## src/rtl/spi_pkg.sv

```systemverilog
// Shared constants for the SPI word path.
// Byte width, debug counter width and assembler state codes.
package spi_pkg;

  localparam int BYTE_W = 8;
  localparam int TCNT_W = 16;

  localparam logic [1:0] ST_IDLE    = 2'd0;
  localparam logic [1:0] ST_COLLECT = 2'd1;
  localparam logic [1:0] ST_PUSH    = 2'd2;

  // Counter width that stays >= 1 even for n == 1.
  function automatic int cnt_w(input int n);
    return (n > 1) ? $clog2(n) : 1;
  endfunction

endpackage

```

## src/rtl/spi_sync_fifo.sv

```systemverilog
// Show-ahead synchronous FIFO for assembled words.
// A push into a full FIFO is taken only when a pop frees the head slot.
module spi_sync_fifo #(
  parameter int WIDTH = 24,
  parameter int DEPTH = 4
) (
  input  logic                     clk,
  input  logic                     rst,
  input  logic                     push,
  input  logic                     pop,
  input  logic [WIDTH-1:0]         wdata,
  output logic [WIDTH-1:0]         rdata,
  output logic                     full,
  output logic                     empty,
  output logic [$clog2(DEPTH):0]   level
);
  import spi_pkg::*;

  localparam int PTR_W = cnt_w(DEPTH);
  localparam int LVL_W = $clog2(DEPTH) + 1;

  logic [WIDTH-1:0] mem_q [DEPTH];
  logic [WIDTH-1:0] mem_d [DEPTH];
  logic [PTR_W-1:0] wptr_q, wptr_d;
  logic [PTR_W-1:0] rptr_q, rptr_d;
  logic [LVL_W-1:0] level_q, level_d;
  logic             do_push;
  logic             do_pop;

  assign empty   = (level_q == '0);
  assign full    = (level_q == LVL_W'(DEPTH));
  assign do_pop  = pop && !empty;
  assign do_push = push && (!full || do_pop);
  assign rdata   = empty ? '0 : mem_q[rptr_q];
  assign level   = level_q;

  // Next storage, pointers and exact occupancy.
  always_comb begin
    mem_d   = mem_q;
    wptr_d  = wptr_q;
    rptr_d  = rptr_q;
    level_d = level_q;
    if (do_push) begin
      mem_d[wptr_q] = wdata;
      wptr_d        = wptr_q + 1'b1;
    end
    if (do_pop) begin
      rptr_d = rptr_q + 1'b1;
    end
    case ({do_push, do_pop})
      2'b10:   level_d = level_q + 1'b1;
      2'b01:   level_d = level_q - 1'b1;
      default: level_d = level_q;
    endcase
  end

  // Register FIFO state.
  always_ff @(posedge clk) begin
    if (rst) begin
      for (int i = 0; i < DEPTH; i++) begin
        mem_q[i] <= '0;
      end
      wptr_q  <= '0;
      rptr_q  <= '0;
      level_q <= '0;
    end else begin
      mem_q   <= mem_d;
      wptr_q  <= wptr_d;
      rptr_q  <= rptr_d;
      level_q <= level_d;
    end
  end

endmodule

```

## src/rtl/spi_word_assembler.sv

```systemverilog
// Packs SPI bytes into words and queues them for the command logic.
// Partial words are dropped after an idle timeout.
module spi_word_assembler #(
  parameter int BYTES_PER_WORD   = 3,
  parameter int TIMEOUT_CYCLES   = 2000,
  parameter int FIFO_DEPTH       = 4,
  parameter int IRQ_PULSE_CYCLES = 1,
  parameter int MSB_FIRST        = 1
) (
  input  logic                            clk,
  input  logic                            rst,
  input  logic                            spi_slave_data_valid,
  input  logic [7:0]                      spi_slave_byte,
  output logic [8*BYTES_PER_WORD-1:0]     spi_data,
  output logic                            spi_data_valid,
  input  logic                            spi_data_ready,
  output logic                            spi_listener_interrupt,
  output logic                            frame_error,
  output logic                            overflow,
  output logic [$clog2(FIFO_DEPTH):0]     fifo_level,
  output logic [15:0]                     timeout_cnt
);
  import spi_pkg::*;

  localparam int W     = BYTE_W * BYTES_PER_WORD;
  localparam int CNT_W = cnt_w(BYTES_PER_WORD);
  localparam int IRQ_W = cnt_w(IRQ_PULSE_CYCLES + 1);

  logic [1:0]        state_q, state_d;
  logic [CNT_W-1:0]  byte_cnt_q, byte_cnt_d;
  logic [W-1:0]      shift_q, shift_d;
  logic [TCNT_W-1:0] tcnt_q, tcnt_d;
  logic [IRQ_W-1:0]  irq_q, irq_d;
  logic              ferr_q, ferr_d;
  logic              ovf_q, ovf_d;
  logic [CNT_W-1:0]  lane;
  logic              last;
  logic              expired;
  logic              push;
  logic              pop;
  logic              push_ok;
  logic              full;
  logic              empty;

  assign last    = (byte_cnt_q == CNT_W'(BYTES_PER_WORD - 1));
  assign expired = (tcnt_q == TCNT_W'(TIMEOUT_CYCLES - 1));
  assign push    = (state_q == ST_PUSH);
  assign pop     = spi_data_ready && !empty;
  assign push_ok = push && (!full || pop);

  // Byte lane for the current slot, honouring byte order.
  always_comb begin
    lane = byte_cnt_q;
    if (MSB_FIRST != 0) begin
      lane = CNT_W'(BYTES_PER_WORD - 1) - byte_cnt_q;
    end
  end

  // Assembler FSM: collect bytes, hand a full word to the FIFO.
  always_comb begin
    state_d    = state_q;
    byte_cnt_d = byte_cnt_q;
    shift_d    = shift_q;
    ferr_d     = 1'b0;
    if (spi_slave_data_valid) begin
      if (byte_cnt_q == '0) begin
        shift_d = '0;
      end
      shift_d[lane*BYTE_W +: BYTE_W] = spi_slave_byte;
      if (last) begin
        state_d    = ST_PUSH;
        byte_cnt_d = '0;
      end else begin
        state_d    = ST_COLLECT;
        byte_cnt_d = byte_cnt_q + 1'b1;
      end
    end else begin
      case (state_q)
        ST_PUSH: state_d = ST_IDLE;
        ST_COLLECT: begin
          if (expired) begin
            state_d    = ST_IDLE;
            byte_cnt_d = '0;
            ferr_d     = 1'b1;
          end
        end
        default: state_d = state_q;
      endcase
    end
  end

  // Idle counter inside a partial word, saturating.
  always_comb begin
    tcnt_d = '0;
    if (!spi_slave_data_valid &&
        state_q == ST_COLLECT && !expired) begin
      tcnt_d = (tcnt_q == '1) ? tcnt_q : tcnt_q + 1'b1;
    end
  end

  // IRQ stretcher restarts on every accepted push; overflow flag.
  always_comb begin
    ovf_d = push && full && !pop;
    irq_d = '0;
    if (push_ok) begin
      irq_d = IRQ_W'(IRQ_PULSE_CYCLES);
    end else if (irq_q != '0) begin
      irq_d = irq_q - 1'b1;
    end
  end

  // Register assembler state.
  always_ff @(posedge clk) begin
    if (rst) begin
      state_q    <= ST_IDLE;
      byte_cnt_q <= '0;
      shift_q    <= '0;
      tcnt_q     <= '0;
      irq_q      <= '0;
      ferr_q     <= 1'b0;
      ovf_q      <= 1'b0;
    end else begin
      state_q    <= state_d;
      byte_cnt_q <= byte_cnt_d;
      shift_q    <= shift_d;
      tcnt_q     <= tcnt_d;
      irq_q      <= irq_d;
      ferr_q     <= ferr_d;
      ovf_q      <= ovf_d;
    end
  end

  spi_sync_fifo #(
    .WIDTH (W),
    .DEPTH (FIFO_DEPTH)
  ) u_fifo (
    .clk   (clk),
    .rst   (rst),
    .push  (push),
    .pop   (pop),
    .wdata (shift_q),
    .rdata (spi_data),
    .full  (full),
    .empty (empty),
    .level (fifo_level)
  );

  assign spi_data_valid         = !empty;
  assign spi_listener_interrupt = (irq_q != '0);
  assign frame_error            = ferr_q;
  assign overflow               = ovf_q;
  assign timeout_cnt            = tcnt_q;

endmodule

```

## config.mk

```make
export PLATFORM = ihp-sg13g2
export DESIGN_NAME = spi_word_assembler
export DESIGN_NICKNAME = d
export VERILOG_FILES = /design/src/rtl/spi_pkg.sv /design/src/rtl/spi_sync_fifo.sv /design/src/rtl/spi_word_assembler.sv
export SDC_FILE = /design/constraint.sdc
export NUM_CORES = 1
export LEC_CHECK = 0
export BUFFER_PORTS_ARGS = -buffer_cell sg13g2_buf_2
export CORE_ASPECT_RATIO = 1.4
export CORE_MARGIN = 25
export CORE_UTILIZATION = 45
export DETAILED_ROUTE_END_ITERATION = 10
export PLACE_DENSITY_LB_ADDON = 0.08
export SYNTH_ARGS = -nofsm -noshare
export SYNTH_HDL_FRONTEND = slang
export SYNTH_SLANG_ARGS = --single-unit
```

## constraint.sdc

```tcl
create_clock -name clk -period 3.1 [get_ports clk]
set_input_delay 0.465 -clock clk [delete_from_list [all_inputs] [get_ports clk]]
set_output_delay 0.465 -clock clk [all_outputs]
set_load 0.02 [all_outputs]
```

Yosys cells after proc, flatten, opt, wreduce, memory -nomap -nowiden
Cells that the tools add are included.
Cells by class
  eq/ne operators: 9
  bitwise logic cells: 4
  reduce and logical (&&, ||, !) cells: 26
  mux-type cells: 21
  $add $sub $neg: 9
  order comparisons: 3
  shift-type cells: 2
Operators by type and width (number)
  $mux 24: 6
  $bwmux 96: 1
  $bmux 24 s2: 1
  $demux 24 s2: 1
  $neg 5->34: 1
  $shift 8x34->24 const A: 1
  $shiftx 8x34->24: 1
  $bwmux 24: 1
  $add 16x1->16 const B: 1
  $eq 16x11->1 const B: 1
  $eq 16x16->1 const B: 1
  $mux 2: 6
  $logic_and 1x1->1: 9
  $add 2x1->2 const B: 3
  $eq 2x2->1 const B: 3
  $ge 3x3->1 const B: 2
  $not 2->3: 2
  $pmux 3 s2: 1
  $reduce_bool 2->1: 3
  $logic_not 1->1: 5
  $eq 2x1->1 const B: 2
  $pmux 2 s2: 1
  $reduce_and 2->1: 2
  $add 3x1->3 const B: 1
  other kinds (14): 18
Storage, ports and cells
  logic and storage cells: 88
  register bits after elaboration: 150
  output and inout port bits: 47
  input bits: 12

Depth between registers and ports, before layout
Gate-level depths: netlist of run 1.
  depth after elaboration: 8
  gate-level depth with buffers: 9
  depth with buffers taken out: 5

By module
A second synthesis of run 1 with hierarchy kept.
Unflattened totals
  cells, all modules: 769
  area, all modules: 13911.0 um^2
By module, submodules not included
  spi_sync_fifo: seq. area each 5045.8 um^2, times used 1, area each 9939.2 um^2, cells each 536
  spi_word_assembler: seq. area each 2302.5 um^2, times used 1, area each 3971.7 um^2, cells each 233

Least setup slack after synthesis of run 1
OpenSTA, ideal clock, no wires.
  path kind: flip-flop to output port
  start point: reg u_fifo.rptr_q[1]
  end point: out spi_data[10]
  cell stages (with the launch flop): 5
  arrival: 0.929 ns
  slack: 1.706 ns
  path buffers: 2
  required time: 2.635 ns
  cells stage by stage: dfrbpq_1 -> buf_2 -> buf_2 -> mux4_1 -> nor2b_1
On the way
  cells in the longest elaborated chain, start to end: 5
RTL lines
  start, declared: line spi_sync_fifo.sv:25  | logic [PTR_W-1:0] rptr_q, rptr_d;
  start signal, assigned: line spi_sync_fifo.sv:69  | rptr_q <= rptr_d;
  $not 2->3 (not written as such): line spi_sync_fifo.sv:34  | assign rdata = empty ? '0 : mem_q[rptr_q];
  $bmux 24 s2: line spi_sync_fifo.sv:34
  $mux 24 (not written as such) (2 in a row): line spi_sync_fifo.sv:34
  $mux 24: line spi_sync_fifo.sv:34
  end, declared: line spi_word_assembler.sv:14  | output logic [8*BYTES_PER_WORD-1:0] spi_data,
No other way between the ends. The select of a mux whose other input is x is not followed.

Final worst setup path of run 1
  start point: reg u_fifo.level_q[2] (netlist: u_fifo.level[2])
  end point: out spi_data[20]
On the way
  cells in the longest elaborated chain, start to end: 2
RTL lines
  start, declared: line spi_sync_fifo.sv:26  | logic [LVL_W-1:0] level_q, level_d;
  start signal, assigned: line spi_sync_fifo.sv:70  | level_q <= level_d;
  $logic_not 3->1: line spi_sync_fifo.sv:30  | assign empty = (level_q == '0);
  $mux 24: line spi_sync_fifo.sv:34
No other way between the ends.

==> results.json, run 1 <==
{
  "reg2reg_depth": 6,
  "worst_ep_arrival_time_ns": 1.81,
  "final_common_cell": "nand2_1",
  "initial_utilization_pct": 46.1,
  "drc": 0,
  "fillCellCount": 1621,
  "grt_first_pass_wirelength_um": 42500,
  "slew_violations": 0,
  "clock_tree.htree_level_count": 5,
  "timing.reg2reg.setup_slack_ns": 1.48,
  "finalHoldViolCount": 0,
  "power-per-cell-area_nw_per_um2": 301,
  "cts_buf_count": 49,
  "hold_path_startpoint": "u_fifo.mem_q[80]",
  "rsz0062_at_grt": "no",
  "finalClockSkew_ns": 0.00793,
  "pin_count_of_the_biggest_net_entering_global_routing": 17,
  "io_buffers": 58,
  "sinks_on_the_clock_net": 150,
  "netlist-cell-type-count": 30,
  "worstSetupStartpoint": "u_fifo.level[2]",
  "clock_tree.root_cell": "buf_8",
  "period_minus_slack_ns": 2.28,
  "core_area_um2": 29100,
  "post_cts_resized": 0,
  "part_of_the_cycle_the_worst_path_needs_pct": 73.5,
  "worst_hold_check_path_type": "reg -> reg",
  "avgRoutedWirePerCell_um": 25.6,
  "post_route_cells_drive_above_1_share_pct": 10.4,
  "yosys_register_bits": 150,
  "p_leak_nw": 866,
  "vias_per_cell": 5.75,
  "num_rows": 53,
  "rr_startpoint": "state_q[1]",
  "wirelength_um": 26800,
  "clkTransAtPathRegs_ns": 0.03,
  "cts_buffer_depth": 3,
  "vias": 6023,
  "drt-pass1-iter-count": 4,
  "fp.dieH_um": 255,
  "worst_pin_slew_ns": 0.801,
  "final_util_pct": 56.5,
  "r2r-end": "u_fifo.mem_q[45]",
  "holdBufCountCts": 0,
  "ys_seq_area_share_pct": 54.7,
  "layout.cells.most_common_list": "nand2_1 (234), dfrbpq_1 (150), tiehi (150)",
  "slew_headroom_pct": 68.0,
  "critPathLaunchType": "register",
  "grt.overflow.total": 0,
  "hpwl_um": 19900,
  "cap_viol_max_count": 0,
  "path_max_fanout": 8,
  "setup.worst_path.class": "reg -> out",
  "setup_viol_count_final": 0,
  "tap_cells": 0,
  "tritoncts": "built",
  "status": "finished, violations left",
  "synth.yosys.warnings": 1,
  "syn_inst": 781,
  "worst_hold_path.endpoint": "u_fifo.mem_q[80]",
  "max_freq_mhz": 439,
  "antenna_cells": 0,
  "final.setup.tns_ns": 0,
  "post_synth.cell_area_avg_um2": 17.2,
  "multi_input_area_um2": 5380,
  "violations": "max-fanout violations",
  "design.portCount": 59,
  "grt_pass1_vias": 6065,
  "worst_skew_pair.late_latency_ns": 0.37,
  "register_area_um2": 7350,
  "whs_path_depth": 2,
  "fanout_violations": 1,
  "synth_area_um2": 13400,
  "vdd_drop_max_uv": 13200,
  "cp_data_required_time_ns": 2.63,
  "globalplace.congestion": 0.499,
  "area_growth_from_synthesis_to_layout_pct": 22.5,
  "postCtsSetupRepairBufs": 0,
  "critical_path_capture_point_type": "primary output",
  "die_w_um": 196,
  "drt_iter0_markers": 424,
  "track_usage_pct": 7.32,
  "route.antenna.remaining_nets": 0,
  "die_area_um2": 49900,
  "final_net_count": 1052,
  "grt_antenna_before_repair": 0
}
## where the power goes
group / switching [mW] / total, mW / internal, mW
Sequential: 0.0117 / 2.65 / 2.64
Clock: 0.683 / 2.22 / 1.54
Combinational: 0.0680 / 0.0888 / 0.0208
Total: 0.762 / 4.96 / 4.20
## kinds of logic (layout without fill, tap and decap cells)
| family | count (synthesis) | count (layout) | share of synthesized area, % |
|---|---|---|---|
| AOI/OAI and AO/OA | 145 | 145 | 9.85 |
| xor gates and xnor gates | 6 | 6 | 0.648 |
| buffers and inverters | 80 | 198 | 5.26 |
| DFF | 150 | 150 | 54.7 |
| muxes | 25 | 25 | 6.94 |
| other | 1 | 150 | 0.0540 |
| and+or+nand+nor | 374 | 374 | 22.6 |
## cell usage after synthesis
cell type,instances,area share (%)
nand2b_1,5,0.34
xor2_1,2,0.22
nor3_2,1,0.12
or3_1,1,0.094
nand3_1,29,2.0
and3_1,8,0.76
mux4_1,24,6.8
buf_4,8,0.86
and2_1,4,0.27
buf_8,2,0.35
and4_2,1,0.12
nor4_1,3,0.24
o21ai_1,6,0.40
nor2b_1,35,2.4
dfrbpq_1,150,55
xnor2_1,4,0.43
a22oi_1,2,0.16
buf_2,30,2.0
mux2_1,1,0.13
nor3_1,14,0.94
nor2_1,23,1.2
nand2_1,234,13
nand4_1,7,0.57
inv_1,10,0.40
a221oi_1,1,0.11
tiehi,1,0.054
a21oi_1,136,9.2
buf_1,30,1.6
nand3b_1,3,0.28
and4_1,6,0.65
## routing by layer
layer	routed length (um)	vias to the layer above	global-route usage [%]
Metal5	0	-	0
Metal4	681	0	0
Metal3	10500	103	10.0
Metal2	15600	2766	20.4
Metal1	-	3154	-
## worst max path at each step
stage	to	slack (ns)
floorplan	spi_data[10]	1.71
global route	spi_data[21]	0.58
global placement	spi_data[21]	1.13
CTS	spi_data[19]	0.74
finish	spi_data[20]	0.82
detailed placement	spi_data[19]	1.13
## flip-flops by register name (all words and copies together), names as in the netlist
name,flops
u_fifo.mem_q,96
shift_q,24
timeout_cnt,16
u_fifo.level,3
byte_cnt_q,2
state_q,2
u_fifo.rptr_q,2
u_fifo.wptr_q,2
frame_error,1
overflow,1
spi_listener_interrupt,1
## cell type report
cell class	instances	area share, %
clock inverter	10	0.330
inverter	10	0.330
timing repair buffer	129	6.32
sequential	150	44.6
clock buffer	49	9.13
multi-input combinational	550	32.7
tie	150	6.61
## worst max-delay path, stage by stage, from the launching register on
cell,delay [ns]
dfrbpq_1,0.23
nor3_1,0.65
buf_1,0.36
nor2b_1,0.10
buf_2,0.11
## per-stage QoR
| stage | total power [mW] | hold slack, ns | worst slack [ns] | area, um^2 | cells |
|---|---|---|---|---|---|
| 2_1_floorplan | 2.73 | 0.277 | 1.71 | 14500 | 930 |
| 3_3_place_gp | 2.76 | 0.286 | 1.13 | 14900 | 989 |
| 3_5_place_dp | 2.76 | 0.290 | 1.13 | 14900 | 989 |
| 4_1_cts | 4.98 | 0.297 | 0.735 | 16500 | 1048 |
| 5_1_grt | 5.09 | 0.285 | 0.579 | 16500 | 1048 |
| 6_report | 4.96 | 0.297 | 0.822 | 16500 | 1048 |
Note: power is estimated with default switching activity, not from simulation.
==> inputs of run 2 (changes only) <==
clock period = 2.4 ns   (was 3.1 ns; I/O delays follow)
==> results.json, run 2 (synthesis results as in run 1) <==
{
  "power.switching_mw": 0.976,
  "largest-register": "u_fifo.mem_q",
  "vias": 6025,
  "power_switching_share_pct": 15.3,
  "critical_path_capture_point_type": "primary output",
  "groute.layer.metal3.usage_pct": 9.79,
  "path_cells": "buf_2 -> buf_2 -> mux4_1 -> nor2b_1 -> buf_2",
  "path_max_fanout": 8,
  "p_int_mw": 5.42,
  "worst_skew_pair.late_latency_ns": 0.37,
  "power-per-cell-area_nw_per_um2": 388,
  "sinks_on_the_clock_net": 150,
  "post_cts_resized": 0,
  "hold_path_startpoint": "rst",
  "layout.cells.most_common_list": "nand2_1 (234), dfrbpq_1 (150), tiehi (150)",
  "grt_pass1_vias": 6091,
  "drt-pass1-iter-count": 4,
  "part_of_the_cycle_the_worst_path_needs_pct": 81.8,
  "rsz0062_at_grt": "no",
  "vias_per_cell": 5.74,
  "wirelength_um": 26800,
  "route.antenna.remaining_nets": 0,
  "worst_pin_slew_ns": 0.601,
  "period_minus_slack_ns": 1.96,
  "power.combinational.fraction_pct": 1.8,
  "p_leak_nw": 864,
  "antenna_cells": 0,
  "grt_first_pass_wirelength_um": 41800,
  "hold_slack_ns": 0.197,
  "final_net_count": 1054,
  "rr_startpoint": "u_fifo.level[0]",
  "critPathLaunchType": "register",
  "fillCellCount": 1595,
  "worst_ep_arrival_time_ns": 1.60,
  "power.sequential.fraction_pct": 53.5,
  "grt_antenna_before_repair": 0,
  "setup_viol_count_final": 0,
  "layout.cells.non_filler": 1050,
  "metal2_usage_pct": 20.3,
  "area_growth_from_synthesis_to_layout_pct": 22.8,
  "tap_cells": 0,
  "critical_path.most_common_cell": "buf_2",
  "placedCellCount": 991,
  "cell_with_the_largest_stage_delay_on_the_worst_path": "dfrbpq_1",
  "largest_register_ffs": 96,
  "grt_busiest_layer": "Metal2",
  "drt_iter0_markers": 432,
  "fin_total_pwr_mw": 6.40,
  "vdd_drop_max_uv": 6300,
  "multi_input_area_um2": 5380,
  "max_freq_mhz": 509,
  "fanout_violations": 1,
  "hpwl_um": 20100,
  "final_common_cell": "nand2_1",
  "finalHoldViolCount": 0,
  "register_area_um2": 7350,
  "avgRoutedWirePerCell_um": 25.5,
  "track_usage_pct": 7.26,
  "holdBufCountCts": 0,
  "clock_tree.root_cell": "buf_8",
  "drc": 0,
  "core_area_um2": 29100,
  "cap_viol_max_count": 0,
  "pin_count_of_the_biggest_net_entering_global_routing": 17,
  "die_area_um2": 49900,
  "clkPwrFrac_pct": 44.7,
  "setup.worst_path.class": "reg -> out",
  "timing.reg2reg.setup_slack_ns": 0.70,
  "final_util_pct": 56.6,
  "worstSetupStartpoint": "u_fifo.rptr_q[1]",
  "final.setup.tns_ns": 0,
  "status": "finished, violations left",
  "cp_data_required_time_ns": 2.04,
  "violations": "max-fanout violations",
  "cts_buf_count": 49,
  "grt.overflow.total": 0,
  "globalplace.congestion": 0.503,
  "cts_buffer_depth": 3,
  "use_metal4_pct": 0.176,
  "fp.dieH_um": 255,
  "clkTransAtPathRegs_ns": 0.02,
  "slew_headroom_pct": 76.0,
  "finalClockSkew_ns": 0.00468,
  "post_route_cells_drive_above_1_share_pct": 11.1,
  "postCtsSetupRepairBufs": 0,
  "clock_tree.htree_level_count": 5,
  "io_buffers": 58,
  "tritoncts": "built",
  "initial_utilization_pct": 46.1,
  "max_stage_delay_ns": 0.31,
  "design.portCount": 59,
  "worst_hold_check_path_type": "in -> reg",
  "die_w_um": 196,
  "num_rows": 53,
  "slew_violations": 0
}
-- run 2: changes by cell type in the layout (fill, tap and decap cells not counted), sizes merged --
cell | before | now
buf | 178 | 180
-- run 2: area by class of cell --
type,instances,area share (%)
tie cells,150,6.60
flip-flops and latches,150,44.5
clock buffers,49,9.11
inverters,10,0.330
repair buffers,131,6.52
clock inverters,10,0.330
multi-input cells,550,32.6
-- run 2: worst max-delay path, delay by kind of cell (launching register included) --
family | cells | cell delay, ns
DFF | 1 | 0.31
buffers and inverters | 3 | 0.56
and+or+nand+nor | 1 | 0.08
muxes | 1 | 0.28
-- run 2: power groups by stage --
stage	registers (mW)	clock network [mW]	logic (mW)
finish	3.42	2.86	0.115
global route	3.42	3.01	0.131
CTS	3.42	2.89	0.111
detailed placement	3.45	0	0.111
global placement	3.45	0	0.109
floorplan	3.45	0	0.0784
-- run 2: through the flow --
step	setup WS, ns	area [um^2]
finish	0.437	16500
global route	0.259	16500
CTS	0.382	16500
detailed placement	0.621	14900
global placement	0.658	14900
floorplan	1.11	14500
-- run 2: layer usage --
layer / vias to the layer above / share of wire (%) / routed length (um)
Metal1: 3156 / - / -
Metal3: 121 / 39 / 10300
Metal5: - / 0 / 0
Metal4: 0 / 3.1 / 819
Metal2: 2748 / 58 / 15600
-- run 2: path summary, 6_finish.rpt --
path                            to  cells past startpoint
setup / recovery      spi_data[10]                      5
hold / removal         shift_q[10]                      2
setup reg to reg  u_fifo.mem_q[36]                      8
hold reg to reg   u_fifo.mem_q[53]                      2
